--- src/rtl/mux_word_scanner.sv ---
// Register bank plus select-sequence generator feeding a 16:1 word mux.
// Optional registered read port enabled by MUX_WORD_SCANNER_RDPORT_EN.
module mux_word_scanner #(
    parameter int WIDTH   = 16,
    parameter int DWELL_W = 8
) (
    input  logic                  clk,
    input  logic                  res,
    input  logic                  wr_en,
    input  logic [3:0]            wr_addr,
    input  logic [WIDTH-1:0]      wr_data,
    output logic [16*WIDTH-1:0]   words_out,
    input  logic                  start,
    input  logic                  stop,
    input  logic                  mode,
    input  logic [3:0]            first,
    input  logic [3:0]            last,
    input  logic [DWELL_W-1:0]    dwell,
    output logic [3:0]            sel,
    output logic                  sel_strobe,
    output logic                  busy,
`ifdef MUX_WORD_SCANNER_RDPORT_EN
    input  logic [3:0]            rd_addr,
    output logic [WIDTH-1:0]      rd_data,
`endif
    output logic                  done
);

    typedef enum logic {IDLE, HOLD} state_t;

    state_t               state_q, state_d;
    logic [3:0]           sel_q, sel_d;
    logic                 strobe_q, strobe_d;
    logic                 done_q, done_d;
    logic [DWELL_W-1:0]   cnt_q, cnt_d;
    logic                 mode_q, mode_d;
    logic [3:0]           first_q, first_d;
    logic [3:0]           last_q, last_d;
    logic [DWELL_W-1:0]   dwell_q, dwell_d;
    logic [WIDTH-1:0]     bank_q [16];
    logic [WIDTH-1:0]     bank_d [16];

    always_comb begin
        state_d  = state_q;
        sel_d    = sel_q;
        strobe_d = 1'b0;
        done_d   = 1'b0;
        cnt_d    = cnt_q;
        mode_d   = mode_q;
        first_d  = first_q;
        last_d   = last_q;
        dwell_d  = dwell_q;
        bank_d   = bank_q;
        if (wr_en) bank_d[wr_addr] = wr_data;

        case (state_q)
            IDLE: begin
                if (start && !stop) begin
                    mode_d   = mode;
                    first_d  = first;
                    last_d   = last;
                    dwell_d  = dwell;
                    sel_d    = first;
                    cnt_d    = dwell;
                    strobe_d = 1'b1;
                    state_d  = HOLD;
                end
            end
            HOLD: begin
                // stop beats every advance/complete decision below
                if (stop) begin
                    state_d = IDLE;
                end else if (cnt_q != '0) begin
                    cnt_d = cnt_q - DWELL_W'(1);
                end else if (sel_q != last_q) begin
                    sel_d    = sel_q + 4'd1;
                    cnt_d    = dwell_q;
                    strobe_d = 1'b1;
                end else if (!mode_q) begin
                    done_d  = 1'b1;
                    state_d = IDLE;
                end else begin
                    sel_d    = first_q;
                    cnt_d    = dwell_q;
                    strobe_d = 1'b1;
                end
            end
            default: state_d = IDLE;
        endcase
    end

    always_ff @(posedge clk or posedge res) begin
        if (res) begin
            state_q  <= IDLE;
            sel_q    <= '0;
            strobe_q <= 1'b0;
            done_q   <= 1'b0;
            cnt_q    <= '0;
            mode_q   <= 1'b0;
            first_q  <= '0;
            last_q   <= '0;
            dwell_q  <= '0;
            for (int i = 0; i < 16; i++) bank_q[i] <= '0;
        end else begin
            state_q  <= state_d;
            sel_q    <= sel_d;
            strobe_q <= strobe_d;
            done_q   <= done_d;
            cnt_q    <= cnt_d;
            mode_q   <= mode_d;
            first_q  <= first_d;
            last_q   <= last_d;
            dwell_q  <= dwell_d;
            bank_q   <= bank_d;
        end
    end

    for (genvar i = 0; i < 16; i++) begin : g_words
        assign words_out[WIDTH*i +: WIDTH] = bank_q[i];
    end

`ifdef MUX_WORD_SCANNER_RDPORT_EN
    logic [WIDTH-1:0] rd_data_q, rd_data_d;

    // Reads the pre-write bank so a colliding write returns old data.
    always_comb rd_data_d = bank_q[rd_addr];

    always_ff @(posedge clk or posedge res) begin
        if (res) rd_data_q <= '0;
        else     rd_data_q <= rd_data_d;
    end

    assign rd_data = rd_data_q;
`endif

    assign sel        = sel_q;
    assign sel_strobe = strobe_q;
    assign done       = done_q;
    assign busy       = (state_q == HOLD);

endmodule

--- config.mk ---
export PLATFORM = asap7
export DESIGN_NAME = mux_word_scanner
export DESIGN_NICKNAME = d
export VERILOG_FILES = /design/src/rtl/mux_word_scanner.sv
export SDC_FILE = /design/constraint.sdc
export NUM_CORES = 1
export LEC_CHECK = 0
export BUFFER_PORTS_ARGS = -buffer_cell BUFx3_ASAP7_75t_R
export CAP_MARGIN = 20
export CORE_ASPECT_RATIO = 2
export CORE_UTILIZATION = 35
export CORNER = TC
export DETAILED_ROUTE_END_ITERATION = 8
export PLACE_DENSITY = 0.6
export SETUP_SLACK_MARGIN = 30.0
export SLEW_MARGIN = 25
export SYNTH_ARGS = -nofsm -noshare
export SYNTH_HDL_FRONTEND = slang
export SYNTH_SLANG_ARGS = --single-unit
--- constraint.sdc ---
# times in ps, capacitances in fF
create_clock -name clk -period 1120 [get_ports clk]
set_input_delay 280 -clock clk [delete_from_list [all_inputs] [get_ports clk]]
set_output_delay 280 -clock clk [all_outputs]
set_load 3 [all_outputs]
--- asap7_excerpts/config.mk ---
# From asap7/config.mk (excerpt)
# The design's config.mk overrides what is set with ?=.
export DONT_USE_CELLS          = *x1p*_ASAP7* *xp*_ASAP7*
export DONT_USE_CELLS          += SDF* ICG*
export PLACE_DENSITY ?= 0.60
export MIN_ROUTING_LAYER       ?= M2
export MIN_CLK_ROUTING_LAYER   ?= M4
export MAX_ROUTING_LAYER       ?= M7
--- asap7_excerpts/tech.lef ---
# From asap7/lef/asap7_tech_1x_201209.lef (excerpt)
LAYER M2
  TYPE ROUTING ;
  DIRECTION HORIZONTAL ;
  WIDTH 0.018 ;
  PITCH 0.045 0.036 ;
END M2
LAYER M3
  TYPE ROUTING ;
  DIRECTION VERTICAL ;
  PITCH 0.036 ;
  WIDTH 0.018 ;
END M3
LAYER M4
  TYPE ROUTING ;
  DIRECTION HORIZONTAL ;
  PITCH 0.048 ;
  WIDTH 0.024 ;
END M4
LAYER M5
  TYPE ROUTING ;
  DIRECTION VERTICAL ;
  PITCH 0.048 ;
  WIDTH 0.024 ;
END M5
LAYER M6
  TYPE ROUTING ;
  DIRECTION HORIZONTAL ;
  PITCH 0.064 ;
  WIDTH 0.032 ;
END M6
LAYER M7
  TYPE ROUTING ;
  DIRECTION VERTICAL ;
  PITCH 0.064 ;
  WIDTH 0.032 ;
  TYPE ROUTING ;
  DIRECTION VERTICAL ;
END M7
# From asap7/lef/asap7sc7p5t_28_R_1x_220121a.lef (excerpt)
SITE asap7sc7p5t
  CLASS CORE ;
  SIZE 0.054 BY 0.270 ;
END asap7sc7p5t
--- asap7_excerpts/setRC.tcl ---
# From asap7/setRC.tcl (excerpt)
# Resistance in kohm and capacitance in fF, per um of wire. Final timing uses extracted values instead.
set_layer_rc -layer M2 -resistance 4.62311E-02 -capacitance 1.84542E-01
set_layer_rc -layer M3 -resistance 3.63251E-02 -capacitance 1.53955E-01
set_layer_rc -layer M4 -resistance 2.03083E-02 -capacitance 1.89434E-01
set_layer_rc -layer M5 -resistance 1.93005E-02 -capacitance 1.71593E-01
set_layer_rc -layer M6 -resistance 1.18619E-02 -capacitance 1.76146E-01
set_layer_rc -layer M7 -resistance 1.25311E-02 -capacitance 1.47030E-01
set_wire_rc -signal -resistance 3.23151E-02 -capacitance 1.73323E-01
set_wire_rc -clock -resistance 5.13971E-02 -capacitance 1.44549E-01
--- asap7_excerpts/cells.lib ---
/* Parts of the Liberty data used for synthesis and timing (excerpt, values as in the source). It
   holds, for a selection of cell families, the type with the most total area after synthesis of the
   first run. It also covers part of the worst setup path after synthesis of the first run. Delay
   tables are given for some arcs of that path, cut to the rows and columns near its slews and
   loads. Of an arc's conditions, only those that set its delay on the path are kept. Further tables
   are examples, with their first few index points only. All files have the units and conditions of
   the first. Other cells, attributes and tables are omitted. */
/* asap7/lib/NLDM/asap7sc7p5t_AO_RVT_TT_nldm_211120.lib.gz */
library (asap7sc7p5t_AO_RVT_TT_nldm_211120) {
  delay_model : table_lookup;
  capacitive_load_unit (1,ff);
  leakage_power_unit : "1pW";
  time_unit : "1ps";
  voltage_unit : "1V";
  nom_temperature : 25;
  nom_voltage : 0.7;
  operating_conditions (PVT_0P7V_25C) {
    process : 1;
    temperature : 25;
    voltage : 0.7;
  }
  lu_table_template (delay_template_7x7_x1) {
    variable_1 : input_net_transition;
    variable_2 : total_output_net_capacitance;
  }
  cell (AO21x1_ASAP7_75t_R) {
    area : 0.08748;
    leakage_power () {
      value : 121.333;
    }
    pin (Y) {
      direction : output;
      function : "(A1 * A2) + (B)";
      max_capacitance : 46.08;
      timing () {
        related_pin : "A2";
        timing_sense : positive_unate;
        timing_type : combinational;
        cell_rise (delay_template_7x7_x1) {
          index_1 ("10, 20, 40");
          index_2 ("0.72, 1.44");
          values ( \
            "18.3292, 21.6238", \
            "21.2231, 24.5057", \
            "25.2341, 28.6033" \
          );
        }
      }
    }
    pin (A1) {
      direction : input;
      capacitance : 0.556025;
      rise_capacitance : 0.556025;
      fall_capacitance : 0.547479;
    }
    pin (A2) {
      direction : input;
      capacitance : 0.57002;
      rise_capacitance : 0.57002;
      fall_capacitance : 0.56961;
    }
    pin (B) {
      direction : input;
      capacitance : 0.570737;
      rise_capacitance : 0.56451;
      fall_capacitance : 0.570737;
    }
  }
}
/* asap7/lib/NLDM/asap7sc7p5t_INVBUF_RVT_TT_nldm_220122.lib.gz */
library (asap7sc7p5t_INVBUF_RVT_TT_nldm_211120) {
  lu_table_template (delay_template_7x7_x1) {
    variable_1 : input_net_transition;
    variable_2 : total_output_net_capacitance;
  }
  cell (BUFx2_ASAP7_75t_R) {
    area : 0.0729;
    pin (Y) {
      direction : output;
      function : "A";
      max_capacitance : 92.16;
      timing () {
        related_pin : "A";
        timing_sense : positive_unate;
        timing_type : combinational;
        cell_fall (delay_template_7x7_x1) {
          index_1 ("5, 10");
          index_2 ("1.44, 2.88, 5.76, 11.52");
          values ( \
            "18.469, 21.5177, 26.7805, 36.4587", \
            "20.1543, 23.2247, 28.4881, 38.1668" \
          );
        }
      }
    }
    pin (A) {
      direction : input;
      capacitance : 0.534279;
      rise_capacitance : 0.534279;
      fall_capacitance : 0.53423;
    }
  }
  cell (INVx1_ASAP7_75t_R) {
    area : 0.04374;
    pin (Y) {
      direction : output;
      function : "!A";
      max_capacitance : 46.08;
      timing () {
        related_pin : "A";
        timing_sense : negative_unate;
        timing_type : combinational;
        cell_rise (delay_template_7x7_x1) {
          index_1 ("10, 20");
          index_2 ("1.44, 2.88, 5.76");
          values ( \
            "11.6159, 17.3129, 28.738", \
            "15.2686, 21.1646, 32.4575" \
          );
        }
      }
    }
    pin (A) {
      direction : input;
      capacitance : 0.619928;
      rise_capacitance : 0.619928;
      fall_capacitance : 0.619647;
    }
  }
}
/* asap7/lib/NLDM/asap7sc7p5t_OA_RVT_TT_nldm_211120.lib.gz */
library (asap7sc7p5t_OA_RVT_TT_nldm_211120) {
  lu_table_template (delay_template_7x7_x1) {
    variable_1 : input_net_transition;
    variable_2 : total_output_net_capacitance;
  }
  cell (OA21x2_ASAP7_75t_R) {
    area : 0.10206;
    leakage_power () {
      value : 177.822;
    }
    pin (Y) {
      direction : output;
      function : "(A1 * B) + (A2 * B)";
      max_capacitance : 92.16;
      timing () {
        related_pin : "B";
        timing_sense : positive_unate;
        timing_type : combinational;
        when : "(A1 * !A2)";
        cell_rise (delay_template_7x7_x1) {
          index_1 ("10, 20");
          index_2 ("1.44, 2.88");
          values ( \
            "22.9436, 26.6196", \
            "25.2324, 28.9025" \
          );
        }
      }
    }
    pin (A1) {
      direction : input;
      capacitance : 0.554684;
      rise_capacitance : 0.547145;
      fall_capacitance : 0.554684;
    }
    pin (A2) {
      direction : input;
      capacitance : 0.584891;
      rise_capacitance : 0.583924;
      fall_capacitance : 0.584891;
    }
    pin (B) {
      direction : input;
      capacitance : 0.572654;
      rise_capacitance : 0.572654;
      fall_capacitance : 0.565111;
    }
  }
}
/* asap7/lib/NLDM/asap7sc7p5t_SEQ_RVT_TT_nldm_220123.lib */
library (asap7sc7p5t_SEQ_RVT_TT_nldm_220123) {
  power_lut_template (passive_power_template_7x1) {
    variable_1 : input_transition_time;
  }
  cell (DFFASRHQNx1_ASAP7_75t_R) {
    area : 0.37908;
    leakage_power () {
      value : 288.555;
    }
    pin (QN) {
      direction : output;
      function : "IQN";
      max_capacitance : 46.08;
    }
    pin (CLK) {
      direction : input;
      capacitance : 0.462899;
      rise_capacitance : 0.462899;
      fall_capacitance : 0.461096;
      internal_power () {
        when : "(!D * !RESETN * !SETN * !QN)";
        rise_power (passive_power_template_7x1) {
          index_1 ("5, 10");
          values ( \
            "0.267014, 0.264108" \
          );
        }
      }
    }
    pin (D) {
      direction : input;
      capacitance : 0.561679;
      rise_capacitance : 0.561679;
      fall_capacitance : 0.558755;
    }
    pin (RESETN) {
      direction : input;
      capacitance : 0.73979;
      rise_capacitance : 0.73979;
      fall_capacitance : 0.737324;
    }
    pin (SETN) {
      direction : input;
      capacitance : 1.07945;
      rise_capacitance : 1.07724;
      fall_capacitance : 1.07945;
    }
    ff (IQN,IQNN) {
      clear : "!SETN";
      clocked_on : "CLK";
      next_state : "!D";
      preset : "!RESETN";
    }
  }
}
/* asap7/lib/NLDM/asap7sc7p5t_SIMPLE_RVT_TT_nldm_211120.lib.gz */
library (asap7sc7p5t_SIMPLE_RVT_TT_nldm_211120) {
  lu_table_template (delay_template_7x7_x1) {
    variable_1 : input_net_transition;
    variable_2 : total_output_net_capacitance;
  }
  cell (AND2x2_ASAP7_75t_R) {
    area : 0.08748;
    pin (Y) {
      direction : output;
      function : "(A * B)";
      max_capacitance : 92.16;
      timing () {
        related_pin : "B";
        timing_sense : positive_unate;
        timing_type : combinational;
        cell_rise (delay_template_7x7_x1) {
          index_1 ("5, 10, 20, 40");
          index_2 ("1.44, 2.88, 5.76");
          values ( \
            "19.3874, 22.9997, 29.2926", \
            "21.042, 24.6474, 30.9179", \
            "24.0901, 27.6689, 33.958", \
            "29.1856, 32.8519, 39.2134" \
          );
        }
      }
    }
    pin (A) {
      direction : input;
      capacitance : 0.483326;
      rise_capacitance : 0.483326;
      fall_capacitance : 0.470103;
    }
    pin (B) {
      direction : input;
      capacitance : 0.526322;
      rise_capacitance : 0.526025;
      fall_capacitance : 0.526322;
    }
  }
  cell (NAND2x1_ASAP7_75t_R) {
    area : 0.08748;
    leakage_power () {
      value : 91.2355;
    }
    pin (Y) {
      direction : output;
      function : "(!A) + (!B)";
      max_capacitance : 46.08;
    }
    pin (A) {
      direction : input;
      capacitance : 0.990183;
      rise_capacitance : 0.990183;
      fall_capacitance : 0.953971;
    }
    pin (B) {
      direction : input;
      capacitance : 0.990331;
      rise_capacitance : 0.988843;
      fall_capacitance : 0.990331;
    }
  }
}
**The excerpt's cells in the synthesized netlist of the first run**

Cells by type:

| cell | number | area (um^2) |
|---|---|---|
| DFFASRHQNx1 | 288 | 109.175 |
| OA21x2 | 277 | 28.271 |
| AO21x1 | 152 | 13.297 |
| NAND2x1 | 144 | 12.597 |
| INVx1 | 283 | 12.378 |
| BUFx2 | 86 | 6.269 |
| AND2x2 | 5 | 0.437 |
| types not in the excerpt (27) | 86 | 10.396 |
| total | 1321 | 192.820 |

**Cell delays on the worst setup path before layout of the first run**

No wires, ideal clock.

- Path type: input to register
- Arrival at the input port: 280.0 ps

Arc by arc:

| cell | pins | edges | slew at the input (ps) | fanout | load (fF) | arc delay (ps) | output arrival (ps) |
|---|---|---|---|---|---|---|---|
| BUFx2 | A to Y | fall to fall | 0.0 | 8 | 4.35 | 22.5 | 302.5 |
| INVx1 | A to Y | fall to rise | 19.1 | 3 | 1.61 | 15.6 | 318.1 |
| AND2x2 | B to Y | rise to rise | 18.9 | 6 | 4.57 | 31.0 | 349.2 |
| BUFx2 | A to Y | rise to rise | 25.2 | 10 | 5.63 | 32.7 | 381.9 |
| BUFx2 | A to Y | rise to rise | 28.5 | 10 | 5.70 | 33.8 | 415.6 |
| AO21x1 | A2 to Y | rise to rise | 28.9 | 1 | 0.57 | 22.3 | 438.0 |
| OA21x2 | B to Y | rise to rise | 10.3 | 1 | 0.56 | 20.8 | 458.7 |

- Data arrival time: 458.7 ps
- Data required time: 1101.1 ps
- Setup slack: 642.3 ps

==> key figures, run 1 <==
Status
  • Status: finished, final reports clean

Timing
  • Final Hold Fails: 0
  • Max Fclk: 1690 MHz
  • Final number of setup-violating endpoints: 0
  • Skew final: 9.29 ps
  • Setup repair after global routing missed its margin: no
  • Crit path time final: 590 ps
  • Post-route setup slack: 530 ps
  • Relative slew slack: 0.302
  • Tcrit/Tclk final: 0.527
  • Max-slew violation count: 0
  • Setup total negative slack: 0 ps
  • Slew at the pin closest to its max-slew limit: 223 ps

Routing
  • Post-route DRC: 0
  • M3 wire length: 2760 um
  • Vias per inst: 6.61
  • Wire per inst: 2.57 um
  • M2 Routed Length: 1990 um
  • WL final: 5420 um
  • First-pass DRT Iterations: 4
  • Iteration-0 DRC Markers: 321
  • Vias: 13952
  • M4 Wirelength: 562 um
  • Routed Antenna Nets: 0

Critical path
  • Crit start category: register
  • Endpoint class of the critical path: primary output
  • R2R depth: 7
  • Worst r2r src: busy
  • Reg2reg setup slack: 752 ps
  • Worst Path Max Fanout: 16
  • Worst Path Required: 840 ps
  • Crit Path Class: reg2out
  • CP arrival: 310 ps
  • Critical R2R Capture: cnt_q[3]

Pwr
  • Sw Share: 0.339
  • Share of power burned in registers: 0.404
  • Comb power frac: 0.390
  • Clk pwr share: 0.206
  • Int Pwr: 0.666 mW
  • NetSw: 0.341 mW
  • Pleak: 162 nW
  • Power per cell area: 4180 nW/um^2
  • VDD IR max: 2730 uV

Finish
  • Post-layout nets: 1899
  • Antenna diodes: 0
  • Share of layout cells above drive strength 1: 0.357
  • Area of the multi-input gates: 64.2 sq um
  • Most frequent cells in the layout: BUFx3 (318), DFFASRHQNx1 (288), TIEHIx1 (288)
  • Most common cell after layout, fill and taps aside: BUFx3
  • Layout filler cell count: 2788
  • Register area: 109 sq um
  • Synth-to-Final Area Change: 25.0%

Clock network
  • Total CTS buffers: 15
  • Setup Fix Bufs, Post-CTS: 0
  • Post-cts repair resize count: 0
  • Hold_buf cts: 0
  • CTS clock-pin slew for the worst setup and hold paths: 17 ps
  • Clock buffer depth: 3
  • CTS H-tree depth: 1
  • Clock sinks: 288
  • Later-pin clock latency in the skew report: 87 ps
  • Root buffer cell: BUFx8
  • CTS tree: done

Die
  • Core Area: 544 sq um
  • Ports: 305
  • Row cnt: 122
  • Initial core utilization: 0.354
  • Height of the die: 35.2 um
  • Die area: 654 sq um
  • Die Wd: 18.6 um

GRT
  • First-pass GRT wire length: 7940 um
  • Vias in the first global route: 12811
  • Largest net degree at the start of global routing: 102
  • Grt ovf: 0
  • Global Route Usage Sum: 0.0984

Min path
  • Hold worst-path end: cnt_q[3]
  • Hold path start: cnt_q[3]
  • WHS Path Cells: 1
  • Worst Hold Class: reg2reg

Job
  • Max-cap violations: 0

Synth
  • Synth Warn #: 1
  • Synth unique cells: 34
  • Cells after Synth: 1321
  • Register bit total from synthesis: 288
  • Seq/Total Area, Yosys: 0.566
  • Syn_area_per_cell: 0.146 sq um
  • Post-synthesis cell area: 193 sq um

Place
  • RD Place Congestion: 0.557
  • # port buffers: 304
  • Dpl ws: 521 ps
  • Detailed placement HPWL: 3820 um
registers in the layout, indices dropped and copies added (netlist names):
register,flops
busy,1
cnt_q,8
done,1
dwell_q,8
first_q,4
last_q,4
mode_q,1
sel,4
sel_strobe,1
words_out,256
power groups by stage:
stage,Combinational [mW],Sequential (mW),Clock (mW)
2_1_floorplan,0.267,0.411,0
3_3_place_gp,0.392,0.413,0
3_5_place_dp,0.395,0.414,0
4_1_cts,0.396,0.407,0.211
5_1_grt,0.411,0.410,0.219
6_report,0.393,0.407,0.207
through the flow:
step	hold slack (ps)	area (sq um)	power, mW	utilization	std cells
final	67.9	241	1.01	0.443	2110
after CTS	68.1	240	1.01	0.442	2109
after floorplan	64.1	205	0.678	-	1608
after global routing	71.1	241	1.04	0.443	2110
after detailed placement	68.7	235	0.808	0.431	2083
after global placement	66.0	234	0.805	0.429	2081
critical path, stage by stage, from the launching register on:
cell         delay, ps
DFFASRHQNx1         58
BUFx3               35
INVx1               71
BUFx3               42
final cells by class:
cell class              count  area share
well taps                 244      0.0295
repair buffers            323       0.122
inverters                 285      0.0523
multi-input cells         656       0.266
flip-flops and latches    288       0.453
clock inverters             7     0.00393
clock buffers              19      0.0209
tie cells                 288      0.0523
Yosys cell counts:
library cell  instances  area [sq um]
AND2x2                5         0.437
AND3x1                4         0.350
AND3x2                1         0.102
AND3x4                1         0.204
AND4x1                1         0.102
AND4x2                4         0.467
AND5x2                1         0.292
AO21x1              152          13.3
AO21x2                3         0.306
AO221x1               3         0.437
AO31x2                1         0.233
AOI21x1               9          1.05
AOI221x1              2         0.408
BUFx2                86          6.27
BUFx3                 1        0.0875
BUFx4f                2         0.233
BUFx6f                2         0.292
DFFASRHQNx1         288           109
INVx1               283          12.4
INVx3                 1        0.0729
INVx6                 1         0.117
NAND2x1             144          12.6
NAND3x1               2         0.321
NOR2x1                8         0.700
OA211x2               9          1.05
OA21x2              277          28.3
OAI21x1               1         0.117
OR2x2                 1        0.0875
OR3x1                 9         0.787
OR4x1                 3         0.306
OR5x1                 4         0.467
TIEHIx1               1        0.0437
XNOR2x2               6         0.962
XOR2x2                5         0.802
worst max path at each step:
stage	slack, ps	from	depth (start not counted)	endpoint
after floorplan	43	res	1	busy
after global placement	525	wr_addr[0]	6	words_out[98]
after detailed placement	521	wr_addr[0]	6	words_out[97]
after CTS	529	busy	3	busy
after global routing	518	busy	3	busy
final	530	busy	3	busy
logic make-up (layout without fill, tap and decap cells):
family	after synthesis	after routing	share of synthesized area
AO/OA/AOI/OAI	457	457	0.234
XOR/XNOR	11	11	0.00915
buffers and inverters	376	634	0.101
flip-flops	288	288	0.566
other	1	288	0.000227
AND/OR/NAND/NOR	188	188	0.0893
layer usage:
metal	GRT usage	share of wire
M7	0	0
M6	0	0
M5	0.0155	0.020
M4	0.0352	0.10
M3	0.211	0.51
M2	0.218	0.37
No activity file was read; power rests on OpenSTA's default activity.
==> inputs of run 2 (changes only) <==
--- a/config.mk
+++ b/config.mk
@@ -11,7 +11,7 @@
 export CORE_UTILIZATION = 35
 export CORNER = TC
 export DETAILED_ROUTE_END_ITERATION = 8
-export PLACE_DENSITY = 0.6
+export PLACE_DENSITY = 0.62
 export SETUP_SLACK_MARGIN = 30.0
 export SLEW_MARGIN = 25
 export SYNTH_ARGS = -nofsm -noshare
==> constraint.sdc (replaced) <==
# times in ps, capacitances in fF
create_clock -name clk -period 540 [get_ports clk]
set_input_delay 135 -clock clk [delete_from_list [all_inputs] [get_ports clk]]
set_output_delay 135 -clock clk [all_outputs]
set_load 3 [all_outputs]
==> key figures, run 2 (synthesis gave the netlist of run 1 again) <==
Pwr
  • Power per cell area: 8720 nW/um^2 (+110%)
  • VDD IR max: 5180 uV (+90%)
  • Comb power frac: 0.386 (-0.004)
  • Sw Share: 0.340 (+0.00121)
  • Int Pwr: 1.39 mW (+110%)
  • NetSw: 0.715 mW (+110%)
  • Share of power burned in registers: 0.401 (-0.003)
  • Clk pwr share: 0.213 (+0.007)
  • Pleak: 162 nW (-0.12%)

Place
  • # port buffers: 304 (unchanged)
  • Detailed placement HPWL: 3890 um (+1.8%)
  • DP Area: 235 sq um (unchanged)
  • RD Place Congestion: 0.558 (+0.25%)

Finish
  • Register area: 109 sq um (unchanged)
  • Area of the multi-input gates: 64.2 sq um (unchanged)
  • Most common cell after layout, fill and taps aside: BUFx3
  • Most frequent cells in the layout: BUFx3 (326), DFFASRHQNx1 (288), TIEHIx1 (288)
  • Synth-to-Final Area Change: 25.2%
  • Max FFs per register: 256 (unchanged)
  • Share of layout cells above drive strength 1: 0.359 (+0.00172)
  • Final Instance Area: 241 sq um (+0.18%)
  • Antenna diodes: 0 (unchanged)
  • Post-layout nets: 1905 (+0.32%)
  • Layout filler cell count: 2713 (-2.7%)

GRT
  • First-pass GRT wire length: 7870 um (-0.97%)
  • Grt ovf: 0 (unchanged)
  • Largest net degree at the start of global routing: 82 (-20%)
  • Global Route Usage Sum: 0.0980 (-0.000466)
  • Vias in the first global route: 12785 (-0.20%)

Routing
  • Post-route DRC: 0 (unchanged)
  • WL final: 5400 um (-0.52%)
  • Vias: 13926 (-0.19%)
  • First-pass DRT Iterations: 4 (unchanged)
  • M2 Routed Length: 1870 um (-5.8%)
  • M3 wire length: 2780 um (+0.69%)
  • Iteration-0 DRC Markers: 280 (-13%)
  • Vias per inst: 6.58 (-0.42%)
  • M4 Wirelength: 619 um (+10%)
  • Wire per inst: 2.55 um (-0.75%)
  • Routed Antenna Nets: 0 (unchanged)

Clock network
  • Root buffer cell: BUFx8
  • Post-cts repair resize count: 0 (unchanged)
  • Hold_buf cts: 0 (unchanged)
  • CTS tree: done
  • CTS clock-pin slew for the worst setup and hold paths: 19 ps (about the same)
  • CTS H-tree depth: 1 (unchanged)
  • Clock sinks: 288 (unchanged)
  • Total CTS buffers: 16 (+1)
  • Later-pin clock latency in the skew report: 87 ps (about the same)
  • Setup Fix Bufs, Post-CTS: 0 (unchanged)
  • Clock buffer depth: 3 (unchanged)

Critical path
  • Worst Path Max Fanout: 16 (unchanged)
  • Crit Path Class: reg2out
  • Worst Path Required: 405 ps (-435 ps)
  • Crit start category: register
  • Endpoint class of the critical path: primary output
  • Reg2reg setup slack: 206 ps (-546 ps)
  • CP arrival: 255 ps (-55 ps)

Job
  • Max-cap violations: 0 (unchanged)

Timing
  • Max Fclk: 2560 MHz
  • Skew final: 8.84 ps (-0.450 ps)
  • Final number of setup-violating endpoints: 0 (unchanged)
  • Max-slew violation count: 0 (unchanged)
  • Setup total negative slack: 0 ps (unchanged)
  • Final Hold Fails: 0 (unchanged)
  • Crit path time final: 390 ps
  • Setup repair after global routing missed its margin: no
  • Tcrit/Tclk final: 0.723
  • Relative slew slack: 0.247 (-0.0552)
  • Slew at the pin closest to its max-slew limit: 241 ps (+17.7 ps)

Die
  • Row cnt: 122 (unchanged)
  • Core Area: 544 sq um (unchanged)
  • Die Wd: 18.6 um (unchanged)
  • Die area: 654 sq um (unchanged)
  • Initial core utilization: 0.354 (unchanged)
  • Height of the die: 35.2 um (unchanged)
  • Ports: 305 (unchanged)

Min path
  • Worst Hold Class: in2async

Status
  • Status: finished, final reports clean
[run 2: cell type report]
cell class	count	share of cell area
Multi-Input combinational cell	656	0.266
Clock inverter	7	0.00701
Sequential cell	288	0.452
Timing Repair Buffer	328	0.119
Tap cell	244	0.0295
Tie cell	288	0.0522
Clock buffer	19	0.0214
Inverter	285	0.0525
[run 2: per-layer routing]
layer,GRT usage,up-vias,part of all wire
M1,-,4913,-
M2,0.210,7937,0.35
M3,0.212,941,0.52
M4,0.0384,135,0.11
M5,0.0165,0,0.022
M6,0,0,0
M7,0,-,0
[run 2: power groups by stage]
| stage | combinational [mW] | sequential [mW] | clock (mW) |
|---|---|---|---|
| 6_report | 0.812 | 0.844 | 0.449 |
| 5_1_grt | 0.850 | 0.851 | 0.470 |
| 4_1_cts | 0.819 | 0.845 | 0.453 |
| 3_5_place_dp | 0.816 | 0.858 | 0 |
| 3_3_place_gp | 0.810 | 0.857 | 0 |
| 2_1_floorplan | 0.554 | 0.845 | 0 |
[run 2: final timing paths]
path                            cells past startpoint      from             end
worst min register to register                      1  cnt_q[3]        cnt_q[3]
min in group clk                                    1  cnt_q[3]        cnt_q[3]
worst max register to register                      6  cnt_q[1]        cnt_q[3]
worst min-delay path                                2       res  words_out[201]
worst max-delay path                                2      busy            busy
max in group asynchronous                           3       res  words_out[108]
[run 2: metrics by stage]
| stage | util | power (mW) | worst slack [ps] | instances | hold WS (ps) |
|---|---|---|---|---|---|
| after floorplan | - | 1.40 | 150 | 1608 | 64.1 |
| final | 0.443 | 2.10 | 150 | 2115 | 53.1 |
| after global routing | 0.443 | 2.17 | 137 | 2115 | 46.9 |
| after detailed placement | 0.431 | 1.67 | 117 | 2089 | 67.8 |
| after CTS | 0.443 | 2.12 | 146 | 2115 | 54.6 |
| after global placement | 0.431 | 1.67 | 131 | 2089 | 67.7 |
[run 2: worst max-delay path, cell delays in order, from the launching register on]
cell and delay [ps]:
DFFASRHQNx1 62, INVx1 61, BUFx3 41
==> inputs of run 3 (changes only) <==
--- a/config.mk
+++ b/config.mk
@@ -5,13 +5,14 @@
 export SDC_FILE = /design/constraint.sdc
 export NUM_CORES = 1
 export LEC_CHECK = 0
+export ABC_AREA = 1
 export BUFFER_PORTS_ARGS = -buffer_cell BUFx3_ASAP7_75t_R
 export CAP_MARGIN = 20
 export CORE_ASPECT_RATIO = 2
 export CORE_UTILIZATION = 35
 export CORNER = TC
 export DETAILED_ROUTE_END_ITERATION = 8
-export PLACE_DENSITY = 0.62
+export PLACE_DENSITY = 0.61
 export SETUP_SLACK_MARGIN = 30.0
 export SLEW_MARGIN = 25
 export SYNTH_ARGS = -nofsm -noshare
==> constraint.sdc (replaced) <==
# times in ps, capacitances in fF
create_clock -name clk -period 380 [get_ports clk]
set_input_delay 95 -clock clk [delete_from_list [all_inputs] [get_ports clk]]
set_output_delay 95 -clock clk [all_outputs]
set_load 3 [all_outputs]
==> key figures, run 3 <==
Critical path
  • Crit path max-delay family: buffers and inverters
  • Worst Path Required: 285 ps (-120 ps)
  • Worst path cell trace: INVx2 > BUFx4f > BUFx3
  • Worst r2r src: cnt_q[0]
  • End of the critical path: busy
  • Critical R2R Capture: cnt_q[3]
  • Worst path max stage delay: 65 ps (+3 ps)
  • Crit Path Class: reg2out
  • CP arrival: 238 ps (-17 ps)
  • Worst Path Max Fanout: 12 (-4)
  • Crit path from: busy
  • Total number of cells along the worst setup path: 3 (+1)
  • Crit start category: register
  • Endpoint class of the critical path: primary output
  • WP buf/inv: 3 (+1)
  • Slowest cell on crit path: DFFASRHQNx1
  • R2R depth: 7 (+1)
  • Reg2reg setup slack: 80 ps (-125 ps)

Pwr
  • VDD IR max: 6920 uV (+34%)
  • Power per cell area: 12600 nW/um^2 (+44%)
  • Pleak: 148 nW (-8.7%)
  • Total Power: 3.02 mW (+44%)

Clock network
  • Setup Fix Bufs, Post-CTS: 0 (unchanged)
  • CTS H-tree depth: 1 (unchanged)
  • Total CTS buffers: 16 (unchanged)
  • Root buffer cell: BUFx8
  • Hold_buf cts: 0 (unchanged)
  • Clock buffer depth: 3 (unchanged)
  • Later-pin clock latency in the skew report: 86 ps (about the same)
  • Clock sinks: 288 (unchanged)
  • CTS tree: done
  • CTS clock-pin slew for the worst setup and hold paths: 25 ps (+6 ps)

Routing
  • WL final: 4740 um (-12%)
  • Vias: 13055 (-6.3%)
  • Routed Antenna Nets: 0 (unchanged)
  • Vias per inst: 6.06 (-7.9%)
  • M2 Routed Length: 2080 um (+11%)
  • M3 wire length: 1900 um (-32%)
  • First-pass DRT Iterations: 4 (unchanged)
  • Wire per inst: 2.20 um (-14%)
  • M4 Wirelength: 683 um (+10%)
  • Post-route DRC: 0 (unchanged)
  • Iteration-0 DRC Markers: 315 (+13%)

Timing
  • Tcrit/Tclk final: 0.876
  • Setup repair after global routing missed its margin: no
  • Final Hold Fails: 0 (unchanged)
  • Max-slew violation count: 0 (unchanged)
  • Setup total negative slack: 0 ps (unchanged)
  • Final number of setup-violating endpoints: 0 (unchanged)
  • Crit path time final: 333 ps
  • Max Fclk: 3000 MHz
  • Slew at the pin closest to its max-slew limit: 244 ps (+2.84 ps)
  • Relative slew slack: 0.238 (-0.00889)
  • Skew final: 4.60 ps (-4.24 ps)

GRT
  • First-pass GRT wire length: 7000 um (-11%)
  • Grt ovf: 0 (unchanged)
  • Largest net degree at the start of global routing: 68 (-17%)
  • Global Route Usage Sum: 0.0859 (-0.0120)
  • Vias in the first global route: 11348 (-11%)

Die
  • Die Wd: 18.5 um (-0.41%)
  • Ports: 305 (unchanged)
  • Initial core utilization: 0.352 (-0.00212)
  • Core Area: 543 sq um (-0.33%)
  • Height of the die: 35.0 um (-0.43%)
  • Die area: 649 sq um (-0.84%)
  • Row cnt: 122 (unchanged)

Place
  • RD Place Congestion: 0.544 (-2.4%)
  • DP Area: 234 sq um (-0.17%)
  • # port buffers: 304 (unchanged)
  • Detailed placement HPWL: 3250 um (-16%)

Synth
  • Post-synth top flop: DFFASRHQNx1
  • Syn_area_per_cell: 0.143 sq um (-2.1%)
  • Share of the synthesized area in the top cell type: 0.571 (+0.00527)
  • Register bit total from synthesis: 288 (unchanged)
  • Most frequent cell after synthesis: NOR2x1
  • Seq/Total Area, Yosys: 0.571 (+0.00527)
  • Post-synthesis cell area: 191 sq um (-0.92%)
  • Synth unique cells: 23 (-32%)
  • Synth Warn #: 1 (unchanged)
  • Top cells by count, synth: NOR2x1 (292), DFFASRHQNx1 (288), INVx1 (283), AO21x1 (278), BUFx2 (44)
  • Synth async-reset ratio: 1.00 (unchanged)
  • Main area contributors after synthesis: DFFASRHQNx1 (57%), NOR2x1 (13%), AO21x1 (13%)
  • Cells after Synth: 1337 (+1.2%)
  • Cell taking the most area after synthesis: DFFASRHQNx1

Finish
  • Most common cell after layout, fill and taps aside: BUFx3
  • Post-layout nets: 1941 (+1.9%)
  • Most frequent cells in the layout: BUFx3 (324), NOR2x1 (292), DFFASRHQNx1 (288), TIEHIx1 (288), INVx1 (282)
  • Fin util: 0.444 (about the same)
  • Final Instance Area: 241 sq um (-0.27%)
  • Max FFs per register: 256 (unchanged)
  • Synth-to-Final Area Change: 26.0%
  • Antenna diodes: 0 (unchanged)
  • Share of layout cells above drive strength 1: 0.208 (-0.150)

Min path
  • Worst Hold Class: in2async

Status
  • Status: finished, final reports clean

Job
  • Max-cap violations: 0 (unchanged)
-- run 3: changes by cell type after synthesis, moves of 6 or more --
cell and delta:
NOR2x1 +284, OA21x2 -276, OAI21x1 +22, AO21x1 +126, BUFx3 +28, OR3x1 -9
AND3x1 +18, BUFx2 -42, NAND2x1 -125, NAND2x2 +6, OA211x2 -9
-- run 3: through the flow --
stage / setup WS, ps / hold WS, ps / instances
2_1_floorplan: 97.4 / 74.0 / 1624
3_3_place_gp: 75.3 / 76.8 / 2125
3_5_place_dp: 73.6 / 76.5 / 2125
4_1_cts: 37.2 / 11.6 / 2153
5_1_grt: 31.8 / 11.4 / 2153
6_report: 47.1 / 17.0 / 2153
-- run 3: cell type report --
class,instances,area (sq um)
multi-input combinational,690,63.4
fill,2749,302
sequential,288,109
clock buffer,26,6.33
inverter,284,12.5
tap,244,7.12
tie,288,12.6
clock inverter,2,0.262
timing repair buffer,331,29.3
-- run 3: cells by family after synthesis --
family                    share of synthesized area
and+or+nand+nor                               0.171
buffers and inverters                        0.0965
AOI/OAI and AO/OA                             0.149
DFF                                           0.571
xor gates and xnor gates                     0.0119
other                                      0.000229
-- run 3: worst reg2reg max path, stage delays in order, from the launching register on --
cell and delay [ps]:
DFFASRHQNx1 80, NAND2x2 32, NOR2x2 28, NAND2x2 36
OAI21x1 14, BUFx3 43, AND2x2 38, NOR2x1 10
-- run 3: where the power goes --
part / internal (mW) / switching [mW]
sequential: 1.07 / 0.175
combinational: 0.543 / 0.573
clock: 0.350 / 0.313
total: 1.96 / 1.06
-- run 3: routing by layer --
metal  GRT usage  share of wire  vias to the layer above
M2         0.236           0.44                     7321
M7             0              0                        -
M3         0.141           0.40                      824
M6             0              0                        0
M4        0.0405           0.14                       75
M1             -              -                     4835
M5        0.0132          0.016                        0
-- run 3: how the worst min path moves through the flow --
stage / start / endpoint
global route: res / words_out[152]
CTS: res / words_out[159]
finish: res / words_out[117]
floorplan: mode_q / mode_q
detailed placement: words_out[238] / words_out[238]
global placement: words_out[7] / words_out[7]
-- run 3: timing repair --
action	in CTS	in global routing
hold endpoints to repair	0	0
gates resized for setup	0	1
setup endpoints to repair	0	1
